## src/rtl/yadro_equation_arbiter.sv

```systemverilog
// Round-robin front end sharing one pipelined yadro_equation datapath among N_REQ requesters.
// Optional sticky stale-result error output enabled by defining YADRO_ARB_ERR_EN.
module yadro_equation_arbiter #(
    parameter  int WIDTH     = 32,
    parameter  int N_REQ     = 4,
    parameter  int TAG_DEPTH = 8,
    localparam int ID_W      = $clog2(N_REQ)
) (
    input  logic                   clk,
    input  logic                   rst_n,
    input  logic [N_REQ-1:0]       req_vld,
    output logic [N_REQ-1:0]       req_rdy,
    input  logic [N_REQ*WIDTH-1:0] req_a,
    input  logic [N_REQ*WIDTH-1:0] req_b,
    input  logic [N_REQ*WIDTH-1:0] req_c,
    input  logic [N_REQ*WIDTH-1:0] req_d,
    output logic                   eq_arg_vld,
    output logic [WIDTH-1:0]       eq_a,
    output logic [WIDTH-1:0]       eq_b,
    output logic [WIDTH-1:0]       eq_c,
    output logic [WIDTH-1:0]       eq_d,
    input  logic                   eq_res_vld,
    input  logic [WIDTH-1:0]       eq_res,
    output logic                   rsp_vld,
    output logic [ID_W-1:0]        rsp_id,
    output logic [WIDTH-1:0]       rsp_res
`ifdef YADRO_ARB_ERR_EN
    ,
    output logic                   err
`endif
);
    localparam int PTR_W = $clog2(TAG_DEPTH);
    localparam int CNT_W = $clog2(TAG_DEPTH + 1);

    logic [ID_W-1:0]  rr_q, rr_d;
    logic [PTR_W-1:0] wr_ptr_q, wr_ptr_d, rd_ptr_q, rd_ptr_d;
    logic [CNT_W-1:0] cnt_q, cnt_d;
    logic [ID_W-1:0]  tag_q [TAG_DEPTH];
    logic [ID_W-1:0]  tag_d [TAG_DEPTH];
    logic             eq_vld_q, eq_vld_d;
    logic [WIDTH-1:0] eq_a_q, eq_a_d, eq_b_q, eq_b_d, eq_c_q, eq_c_d, eq_d_q, eq_d_d;
    logic             rsp_vld_q, rsp_vld_d;
    logic [ID_W-1:0]  rsp_id_q, rsp_id_d;
    logic [WIDTH-1:0] rsp_res_q, rsp_res_d;

    logic            found, xfer, pop;
    logic [ID_W-1:0] win, idx;

    // First requesting index at or after the RR pointer, wrapping around.
    always_comb begin
        found = 1'b0;
        win   = '0;
        idx   = '0;
        for (int k = 0; k < N_REQ; k++) begin
            idx = ID_W'((int'(rr_q) + k) % N_REQ);
            if (!found && req_vld[idx]) begin
                found = 1'b1;
                win   = idx;
            end
        end
    end

    // Grant is based on the registered count, so a same-cycle pop never unblocks a full FIFO.
    assign xfer = found && rst_n && (cnt_q < CNT_W'(TAG_DEPTH));
    assign pop  = eq_res_vld && (cnt_q != '0);

    always_comb begin
        req_rdy = '0;
        if (xfer) req_rdy[win] = 1'b1;
    end

    always_comb begin
        rr_d      = rr_q;
        wr_ptr_d  = wr_ptr_q;
        rd_ptr_d  = rd_ptr_q;
        cnt_d     = cnt_q;
        tag_d     = tag_q;
        eq_vld_d  = xfer;
        eq_a_d    = eq_a_q;
        eq_b_d    = eq_b_q;
        eq_c_d    = eq_c_q;
        eq_d_d    = eq_d_q;
        rsp_vld_d = pop;
        rsp_id_d  = rsp_id_q;
        rsp_res_d = rsp_res_q;
        if (xfer) begin
            tag_d[wr_ptr_q] = win;
            wr_ptr_d        = wr_ptr_q + PTR_W'(1);
            rr_d            = (win == ID_W'(N_REQ - 1)) ? '0 : win + ID_W'(1);
            eq_a_d          = req_a[int'(win)*WIDTH +: WIDTH];
            eq_b_d          = req_b[int'(win)*WIDTH +: WIDTH];
            eq_c_d          = req_c[int'(win)*WIDTH +: WIDTH];
            eq_d_d          = req_d[int'(win)*WIDTH +: WIDTH];
        end
        if (pop) begin
            rsp_id_d  = tag_q[rd_ptr_q];
            rsp_res_d = eq_res;
            rd_ptr_d  = rd_ptr_q + PTR_W'(1);
        end
        case ({xfer, pop})
            2'b10:   cnt_d = cnt_q + CNT_W'(1);
            2'b01:   cnt_d = cnt_q - CNT_W'(1);
            default: cnt_d = cnt_q;
        endcase
    end

    always_ff @(posedge clk or negedge rst_n) begin
        if (!rst_n) begin
            rr_q      <= '0;
            wr_ptr_q  <= '0;
            rd_ptr_q  <= '0;
            cnt_q     <= '0;
            for (int i = 0; i < TAG_DEPTH; i++) tag_q[i] <= '0;
            eq_vld_q  <= 1'b0;
            eq_a_q    <= '0;
            eq_b_q    <= '0;
            eq_c_q    <= '0;
            eq_d_q    <= '0;
            rsp_vld_q <= 1'b0;
            rsp_id_q  <= '0;
            rsp_res_q <= '0;
        end else begin
            rr_q      <= rr_d;
            wr_ptr_q  <= wr_ptr_d;
            rd_ptr_q  <= rd_ptr_d;
            cnt_q     <= cnt_d;
            tag_q     <= tag_d;
            eq_vld_q  <= eq_vld_d;
            eq_a_q    <= eq_a_d;
            eq_b_q    <= eq_b_d;
            eq_c_q    <= eq_c_d;
            eq_d_q    <= eq_d_d;
            rsp_vld_q <= rsp_vld_d;
            rsp_id_q  <= rsp_id_d;
            rsp_res_q <= rsp_res_d;
        end
    end

    assign eq_arg_vld = eq_vld_q;
    assign eq_a       = eq_a_q;
    assign eq_b       = eq_b_q;
    assign eq_c       = eq_c_q;
    assign eq_d       = eq_d_q;
    assign rsp_vld    = rsp_vld_q;
    assign rsp_id     = rsp_id_q;
    assign rsp_res    = rsp_res_q;

`ifdef YADRO_ARB_ERR_EN
    logic err_q, err_d;

    // A result with no outstanding tag is left over from before a reset.
    always_comb err_d = err_q | (eq_res_vld && (cnt_q == '0));

    always_ff @(posedge clk or negedge rst_n) begin
        if (!rst_n) err_q <= 1'b0;
        else        err_q <= err_d;
    end

    assign err = err_q;
`endif
endmodule

```

## config.mk

```make
export PLATFORM = asap7
export DESIGN_NAME = yadro_equation_arbiter
export DESIGN_NICKNAME = d
export VERILOG_FILES = /design/src/rtl/yadro_equation_arbiter.sv
export SDC_FILE = /design/constraint.sdc
export NUM_CORES = 1
export LEC_CHECK = 0
export BUFFER_PORTS_ARGS = -buffer_cell BUFx2_ASAP7_75t_R
export CAP_MARGIN = 20
export CORE_ASPECT_RATIO = 0.75
export CORE_UTILIZATION = 40
export CORNER = BC
export CTS_CLUSTER_SIZE = 16
export DETAILED_ROUTE_END_ITERATION = 8
export HOLD_SLACK_MARGIN = 5.0
export PLACE_DENSITY = 0.83
export SLEW_MARGIN = 40
export SYNTH_ARGS = -nofsm -noshare
export SYNTH_HDL_FRONTEND = slang
export SYNTH_SLANG_ARGS = --single-unit
export TNS_END_PERCENT = 30
```

## constraint.sdc

```tcl
# times in ps, capacitances in fF
create_clock -name clk -period 220 [get_ports clk]
set_input_delay 22 -clock clk [delete_from_list [all_inputs] [get_ports clk]]
set_output_delay 22 -clock clk [all_outputs]
set_load 0.5 [all_outputs]
```

After elaboration in Yosys (flattened, before gate mapping). Index checks and enable logic that the tools add are counted.

Bits of input ports: 551. Logic and storage cells: 87. Bits in registers: 192. Output and inout bits: 168.

Bitwise logic cells: 2. Order comparisons: 10. Equal/unequal tests: 3. Add/sub/neg operators: 8. Shifts and indexed selects: 4. Mux-type cells: 27. Reductions and logical operators: 13.

Operators with widths (number): $shiftx A128 B8 Y32 (4); $bwmux W16 (1); $mux W2 (8); $lt A2 B3 Y1 const B (5); $mux W1 (9); $bmux W1 S2 (4); $ge A4 B4 Y1 const B (2); $logic_and A1 B1 Y1 (8); $not A3 Y4 (2); $pmux W4 S2 (1); $add A3 B1 Y3 const B (2); $bmux W2 S3 (1); $demux W2 S3 (1); $add A2 B1 Y2 const B (2); $add A2 B2 Y2 const B (2); $add A4 B1 Y4 const B (1); $eq A2 B2 Y1 const B (2); $lt A4 B1 Y1 const B (1); $lt A4 B4 Y1 const B (1); $mux W4 (1); $reduce_bool A4 Y1 (1); $sub A4 B1 Y4 const B (1); $logic_not A1 Y1 (3); $demux W1 S2 (1); 3 further kinds (3).

Depth between registers and ports, before layout. Gate-level depths: netlist of run 1.

Depth in word-level cells: 17. Mapped depth: 10. Gate-level depth less buffers: 9.

Least setup slack after synthesis of run 1. Ideal clock, no wire load.

Path type: register -> register. Start: reg cnt_q[3]. End: reg cnt_q[2]. Required time: 205.3 ps. Data arrival time: 213.8 ps. Path slack: -8.5 ps. Stages on the path, launching flop included: 11. Clock period less this slack: 228.5 ps. Library setup time: 14.7 ps. Path buffers: 1. Cell sequence: DFFASRHQNx1 AND4x1 OR2x2 BUFx3 INVx1 AND2x2 FAx1 INVx1 AND3x1 AO21x1 XNOR2x2.

Longest elaborated chain between the ends: 4. Elaborated cells between the ends (all ways): 8. Those cells by class: order compare (1); eq/ne (2); mux (1); reduce/logical (4).

Ends and longest elaborated chain: start, declared (RTL line 37) `logic [CNT_W-1:0] cnt_q, cnt_d;`; start signal, assigned (RTL line 126) `cnt_q <= cnt_d;`; $lt A4 B4 Y1 or $reduce_bool A4 Y1 (tied branches) (RTL line 64, 65); $logic_and A1 B1 Y1, on equally long branches (RTL line 64, 65); $eq A2 B1 Y1 or $eq A2 B2 Y1 (tied branches) (RTL line 100) `case ({xfer, pop})`; $pmux W4 S2 or $reduce_bool A2 Y1 (tied branches).

Parallel ways exist; a longest one is shown, timed or not. A chain may end at the register's enable or synchronous reset.

Worst setup path in the final report of run 1.
Start: reg rr_q[1]. End: reg eq_d_q[22] (netlist: eq_d[22]).

Longest elaborated chain between the ends: 14. Elaborated cells between the ends (all ways): 28. Those cells by class: add/sub (3); shift (1); mux (16); reduce/logical (8).

Ends and longest elaborated chain: start, declared (RTL line 35) `logic [ID_W-1:0] rr_q, rr_d;`; start signal, assigned (RTL line 123) `rr_q <= rr_d;`; branches (longest 14 deep; another with $add A2 B1 Y2); end signal, assigned (RTL line 132) `eq_d_q <= eq_d_d;`; end, declared (RTL line 41) `logic [WIDTH-1:0] eq_a_q, eq_a_d, eq_b_q, eq_b_d, eq_c_q, eq_c_d, eq_d_q, eq_d_d;`.

Parallel ways; which one is timed is not known. The select of a mux whose other input is x is not followed.

==> results of run 1 <==
[worst max-delay path by stage]
stage                           end  slack [ps]  cells after the start
6_report       eq_d[22]$_DFFE_PN0P_         -41                     10
5_1_grt         eq_c[5]$_DFFE_PN0P_         -45                     10
3_5_place_dp    eq_b[8]$_DFFE_PN0P_         -12                      8
2_1_floorplan  cnt_q[2]$_DFFE_PN0P_         0.5                     10
4_1_cts                  req_rdy[0]         -36                      9
3_3_place_gp   eq_b[17]$_DFFE_PN0P_         -17                      8
[timing repair]
action | CTS | global route
gates resized for setup | 35 | 16
setup buffers | 16 | 5
pin swaps | 8 | 9
setup endpoints to repair | 123 | 137
endpoints found under the hold margin | 183 | 59
hold buffers | 514 | 144
cloned | 14 | 4
[state kept, by name, indices dropped and copies added, names as in the netlist]
name,flops
rsp_vld,1
tag_q,16
eq_b,32
rd_ptr_q,3
eq_c,32
eq_arg_vld,1
cnt_q,4
eq_a,32
rsp_res,32
wr_ptr_q,3
rr_q,2
rsp_id,2
eq_d,32
[cell families after synthesis]
kind of cell,count (synthesis),synth area share
simple gates,351,0.161
other cells,1,0.000227
compound gates,589,0.350
buf+inv,344,0.103
fa+ha+maj,1,0.00106
xor+xnor,8,0.00665
flops,192,0.377
[cell usage after synthesis, types with 6 or more instances]
| cell type | number |
|---|---|
| NAND2x1 | 144 |
| AND2x2 | 162 |
| XNOR2x2 | 8 |
| OR3x1 | 8 |
| NOR2x1 | 13 |
| INVx1 | 186 |
| OA21x2 | 10 |
| DFFASRHQNx1 | 192 |
| BUFx3 | 20 |
| BUFx2 | 135 |
| OR4x1 | 6 |
| AO21x1 | 176 |
| OA211x2 | 264 |
| AND3x1 | 8 |
| AO221x1 | 130 |
[final cells by class]
| cell class | count | area (sq um) |
|---|---|---|
| fill | 1635 | 153 |
| timing repair buffer | 1504 | 121 |
| clock buffer | 19 | 5.72 |
| sequential | 192 | 72.8 |
| tap | 176 | 5.13 |
| inverter | 188 | 8.28 |
| multi-input combinational | 949 | 100 |
| clock inverter | 13 | 3.76 |
| tie | 192 | 8.40 |
[where the power goes]
| part | internal [mW] | total, mW | switching, mW |
|---|---|---|---|
| sequential | 2.06 | 2.48 | 0.424 |
| clock | 0.813 | 1.51 | 0.693 |
| combinational | 2.84 | 5.13 | 2.29 |
| total | 5.71 | 9.11 | 3.40 |
[stage by stage]
stage               setup TNS, ps  std cells
CTS                         -3279       3081
detailed placement           -690       2505
global placement             -805       2504
global route                -4420       3233
finish                      -3745       3233
floorplan                       0       1677
[critical path, stage by stage, from the launching register on]
cell and delay (ps):
DFFASRHQNx1 44, BUFx3 20, BUFx6f 13, AO221x1 25, BUFx3 15, AO211x2 21, BUFx6f 15, BUFx12f 12
BUFx6f 23, AO221x1 26, OA211x2 27
[layer usage]
layer | routed length, um | share of wire
M7 | 1 | 0.00010
M6 | 43 | 0.0044
M5 | 1010 | 0.10
M4 | 2010 | 0.21
M3 | 4500 | 0.46
M2 | 2190 | 0.22
==> summary.txt, run 1 <==
Die
  – Initial Util: 0.403
  – Die X: 27.4 um
  – Die area: 575 sq um
  – Core area: 479 sq um
  – Die H: 21.0 um
  – Top Ports: 719
  – Row count: 70

Clock network
  – CTS tree: done
  – CTS H-tree lvls: 4
  – Num Clock Sinks: 192
  – Root Buffer: BUFx8
  – Clk slew on worst S/H paths: 14 ps
  – Worst-skew pair later-pin latency: 62 ps
  – CTS Buf Count: 17
  – Clock buffer depth: 2

Logic synthesis
  – Leading area contributor after synthesis: DFFASRHQNx1
  – Async SR Flop Fraction: 1.00
  – Post-Syn Area: 193 sq um
  – Synthesis Warnings: 1
  – Synth Instances: 1486
  – Main synth FF type: DFFASRHQNx1
  – Synth unique cells: 27
  – Seq/Total Area, Yosys: 0.377
  – Flops & latches, synth: 192
  – Top cells by area in the synthesized netlist: DFFASRHQNx1, OA211x2, AO221x1
  – Syn_area_per_cell: 0.130 sq um
  – Top cell type's share of synthesized area: 0.377

Finish
  – Syn-to-layout area delta: 68.6%
  – Design Area, Final: 325 sq um
  – Nets: 3596
  – Commonest non-fill, non-tap cell in the layout: BUFx2
  – Ant diodes: 0
  – Post-layout util: 0.679
  – Fraction of layout cells with a size suffix above 1: 0.652
  – Most frequent cells in the layout: BUFx2, OA211x2, DFFASRHQNx1, TIEHIx1, INVx1

Pwr
  – Power, Total: 9.11 mW
  – Leak pwr: 195 nW
  – Power Density: 28000 nW/um^2
  – Worst vdd ir: 10.6 mV

Critical path
  – Reg2reg setup slack: -41 ps
  – Arrival @ worst endpoint: 316 ps
  – Worst R2R End: eq_d[22]$_DFFE_PN0P_
  – R2R Path Start: rr_q[1]$_DFFE_PN0P_
  – Critical path class: reg2reg
  – CP Capture Type: flip-flop
  – Reg2Reg Depth: 10
  – Required @ worst endpoint: 275 ps
  – Critical Path Start: rr_q[1]$_DFFE_PN0P_
  – Crit start category: flip-flop
  – Crit-path max FO: 11

Placement
  – Gp weighted congestion: 0.643
  – Pre-CTS setup slack: -11.9 ps
  – DP Area: 259 sq um
  – Final HPWL DP: 5480 um
  – Port buffer count: 718

Routing
  – Total number of vias: 25438
  – DRC Markers: 0
  – Detail Route Antenna Nets: 0
  – Final wirelength: 9750 um
  – Mean routed wirelength per cell: 3.01 um
  – Pre-Repair DR Iteration Count: 7
  – DRT iter0 DRCs: 1074
  – Vias/cell: 7.87

STA
  – Min Hold Slack: 8.01 ps
  – Final Hold Viols: 0
  – RSZ-0062 raised after global routing: yes
  – Endpoints failing setup: 137
  – Post-route clock skew: 4.99 ps
  – Final Critical Period: 261 ps
  – Max-slew violations: 0
  – Slew HR: 0.407
  – Post-route setup slack: -40.8 ps
  – Worst slew pin tran: 190 ps
  – Max Freq: 3830 MHz
  – Tcrit/Tclk final: 1.19

Worst hold path
  – Worst Hold Class: in2reg
  – Worst Hold End: eq_b[3]$_DFFE_PN0P_
  – Hold Path Depth: 4
  – Hold_sp: req_b[99]

Flow run
  – Max-Cap Viols: 0

Run status
  – Status: finished, violations left
  – Failing checks: setup timing

Global route
  – Grt total ovfl: 0
  – M2 usage: 0.339
  – Gr usage total: 0.176
  – Vias in the first global route: 22175
  – M3 Usage GRT: 0.361
  – First-pass GRT wire length: 12400 um
  – Gr busiest metal: M3
  – Grt M4 use: 0.0832
  – Largest net degree at the start of global routing: 110
Note: power is estimated with default switching activity, not from simulation.
==> run 2, diff against run 1 <==
Settings changed: PLACE_DENSITY 0.83 to 0.84.
==> run 2 against run 1 <==
- the run still ends with setup timing unresolved
- clock power increased by 5%
- total power is 3.9% higher
- critical path depth up 1
- via count fell by 1.8%
- sequential power is essentially flat
==> summary.txt, run 2 (synthesis gave the netlist of run 1 again) <==
Global route
  – Gr busiest metal: M3
  – Vias in the first global route: 22306 (+0.59%)
  – Largest net degree at the start of global routing: 119 (+8.2%)
  – M3 Usage GRT: 0.364 (+0.00325)
  – Grt M4 use: 0.0862 (+0.00298)
  – Grt total ovfl: 0 (unchanged)
  – Gr usage total: 0.178 (+0.00165)
  – M2 usage: 0.345 (+0.00605)
  – First-pass GRT wire length: 12600 um (+1.7%)

Clock network
  – CTS Buf Count: 17 (unchanged)
  – Clk slew on worst S/H paths: 14 ps (about the same)
  – Root Buffer: BUFx8
  – Clock buffer depth: 2 (unchanged)
  – CTS tree: done
  – Num Clock Sinks: 192 (unchanged)
  – CTS H-tree lvls: 4 (unchanged)
  – Worst-skew pair later-pin latency: 64 ps (+2 ps)

Finish
  – Non-Filler Instances: 3157 (-2.4%)
  – Fraction of layout cells with a size suffix above 1: 0.643 (-0.00888)
  – Most frequent cells in the layout: BUFx2, OA211x2, DFFASRHQNx1, TIEHIx1, INVx1
  – Ant diodes: 0 (unchanged)
  – Design Area, Final: 323 sq um (-0.75%)
  – Syn-to-layout area delta: 67.4%
  – Area occupied by multi-input gates: 100 sq um (unchanged)
  – Post-layout util: 0.674 (-0.00509)
  – Register area: 72.8 sq um (unchanged)
  – Nets: 3520 (-2.1%)
  – Commonest non-fill, non-tap cell in the layout: BUFx2
  – Number of fill cells: 1639 (+0.24%)

Pwr
  – Worst vdd ir: 12.2 mV (+15%)
  – Power Density: 29300 nW/um^2 (+4.7%)
  – Clock power frac: 0.167 (+0.002)
  – Gate power share: 0.572 (+0.009)
  – Switching part of the total: 0.376 (+0.00262)
  – Power, Total: 9.47 mW (+3.9%)
  – Leak pwr: 195 nW (+0.10%)
  – Sequential fraction of design power: 0.262 (-0.010)
  – Switching pwr: 3.56 mW (+4.7%)
  – Cell Int Power: 5.91 mW (+3.5%)

Routing
  – Mean routed wirelength per cell: 3.02 um (+0.23%)
  – DRC Markers: 0 (unchanged)
  – Final wirelength: 9540 um (-2.1%)
  – Total number of vias: 24989 (-1.8%)
  – Pre-Repair DR Iteration Count: 5 (-2)
  – DRT iter0 DRCs: 1066 (-0.74%)
  – Vias/cell: 7.92 (+0.60%)
  – Detail Route Antenna Nets: 0 (unchanged)

STA
  – Max-slew violations: 0 (unchanged)
  – Final Hold Viols: 0 (unchanged)
  – Post-route clock skew: 6.60 ps (+1.61 ps)
  – Post-route setup slack: -37.8 ps (+3.00 ps)
  – Worst slew pin tran: 141 ps (-48.5 ps)
  – Min Hold Slack: 6.58 ps (-1.43 ps)
  – Max Freq: 3880 MHz (+1.2%)
  – Slew HR: 0.559 (+0.152)
  – Endpoints failing setup: 137 (unchanged)
  – RSZ-0062 raised after global routing: yes
  – Setup TNS: -3844 ps (-98.7 ps)
  – Final Critical Period: 258 ps (-3.00 ps)
  – Tcrit/Tclk final: 1.17 (-0.0136)

Die
  – Die H: 21.0 um (unchanged)
  – Initial Util: 0.403 (unchanged)
  – Top Ports: 719 (unchanged)
  – Core area: 479 sq um (unchanged)
  – Row count: 70 (unchanged)
  – Die area: 575 sq um (unchanged)
  – Die X: 27.4 um (unchanged)

Critical path
  – Critical path class: reg2reg
  – Required @ worst endpoint: 277 ps (+2 ps)
  – Crit-path max FO: 5 (-6)
  – CP Capture Type: flip-flop
  – Worst path slowest cell: DFFASRHQNx1
  – Arrival @ worst endpoint: 315 ps (about the same)
  – Crit start category: flip-flop
  – Max stage delay on crit path: 54 ps (+10 ps)
  – CP Cell Sequence: BUFx3 > OAI21x1 > AO221x2 > BUFx6f > BUFx6f > BUFx12f > BUFx3 > BUFx6f > OA211x2 > AO21x1 > OA211x2
  – CP dominant cell by count: BUFx6f

Placement
  – Inst Count DP: 2515 (+0.40%)
  – Gp weighted congestion: 0.637 (-0.98%)
  – Pre-CTS setup slack: -6.00 ps (+5.91 ps)
  – Final HPWL DP: 5450 um (-0.58%)
  – DP Area: 259 sq um (about the same)
  – Port buffer count: 718 (unchanged)

Worst hold path
  – Worst Hold Class: in2reg

Run status
  – Failing checks: setup timing
  – Status: finished, violations left

Flow run
  – Max-Cap Viols: 0 (unchanged)
==> run 2: cell types whose count changed in the layout (fill, tap and decap cells not counted), sizes merged <==
cell / before / now
BUF: 1523 / 1445
INV: 191 / 192
CKINVDC: 10 / 11
==> run 2: cell type report <==
class	count	share of cell area
Clock inverter	15	0.0144
Sequential cell	192	0.225
Inverter	188	0.0256
Multi-Input combinational cell	949	0.311
Tie cell	192	0.0260
Clock buffer	17	0.0164
Timing Repair Buffer	1428	0.366
Tap cell	176	0.0159
==> run 2: routing by layer <==
metal	wire length (um)	vias to the layer above
M7	0	-
M6	18	2
M5	885	24
M4	2010	961
M3	4440	3961
M2	2190	11990
M1	-	8051
==> run 2: final timing paths <==
check                                startpoint                   end  slack [ps]  cells past startpoint
max                         rr_q[1]$_DFFE_PN0P_  eq_d[27]$_DFFE_PN0P_         -38                     11
min                                  req_a[118]  eq_a[22]$_DFFE_PN0P_           7                      4
max reg2reg                 rr_q[1]$_DFFE_PN0P_  eq_d[27]$_DFFE_PN0P_         -38                     11
min reg2reg                tag_q[8]$_DFFE_PN0P_  tag_q[8]$_DFFE_PN0P_          49                      2
max in group asynchronous                 rst_n  eq_c[10]$_DFFE_PN0P_         116                      5
min in group asynchronous                 rst_n   eq_d[4]$_DFFE_PN0P_           7                      4
==> run 2: timing repair <==
item / in CTS / in global routing
hold endpoints to repair: 228 / 55
endpoints found under the setup margin: 118 / 138
resized for setup: 65 / 77
pin swaps: 60 / 24
hold buffers: 517 / 19
setup buffers: 18 / 24
cloned: 14 / 20
==> run 2: power by group through the flow <==
stage / Sequential, mW / Combinational [mW] / Clock, mW
finish: 2.48 / 5.41 / 1.58
global route: 2.49 / 5.52 / 1.61
CTS: 2.45 / 4.82 / 1.56
detailed placement: 2.48 / 4.32 / 0
global placement: 2.47 / 4.27 / 0
floorplan: 2.41 / 3.05 / 0
==> run 2: worst max-delay path: cells and delay by family, from the launching register on <==
family                 cells  cell delay [ps]
AOI/OAI and AO/OA          5              103
DFF                        1               54
buffers and inverters      6               89
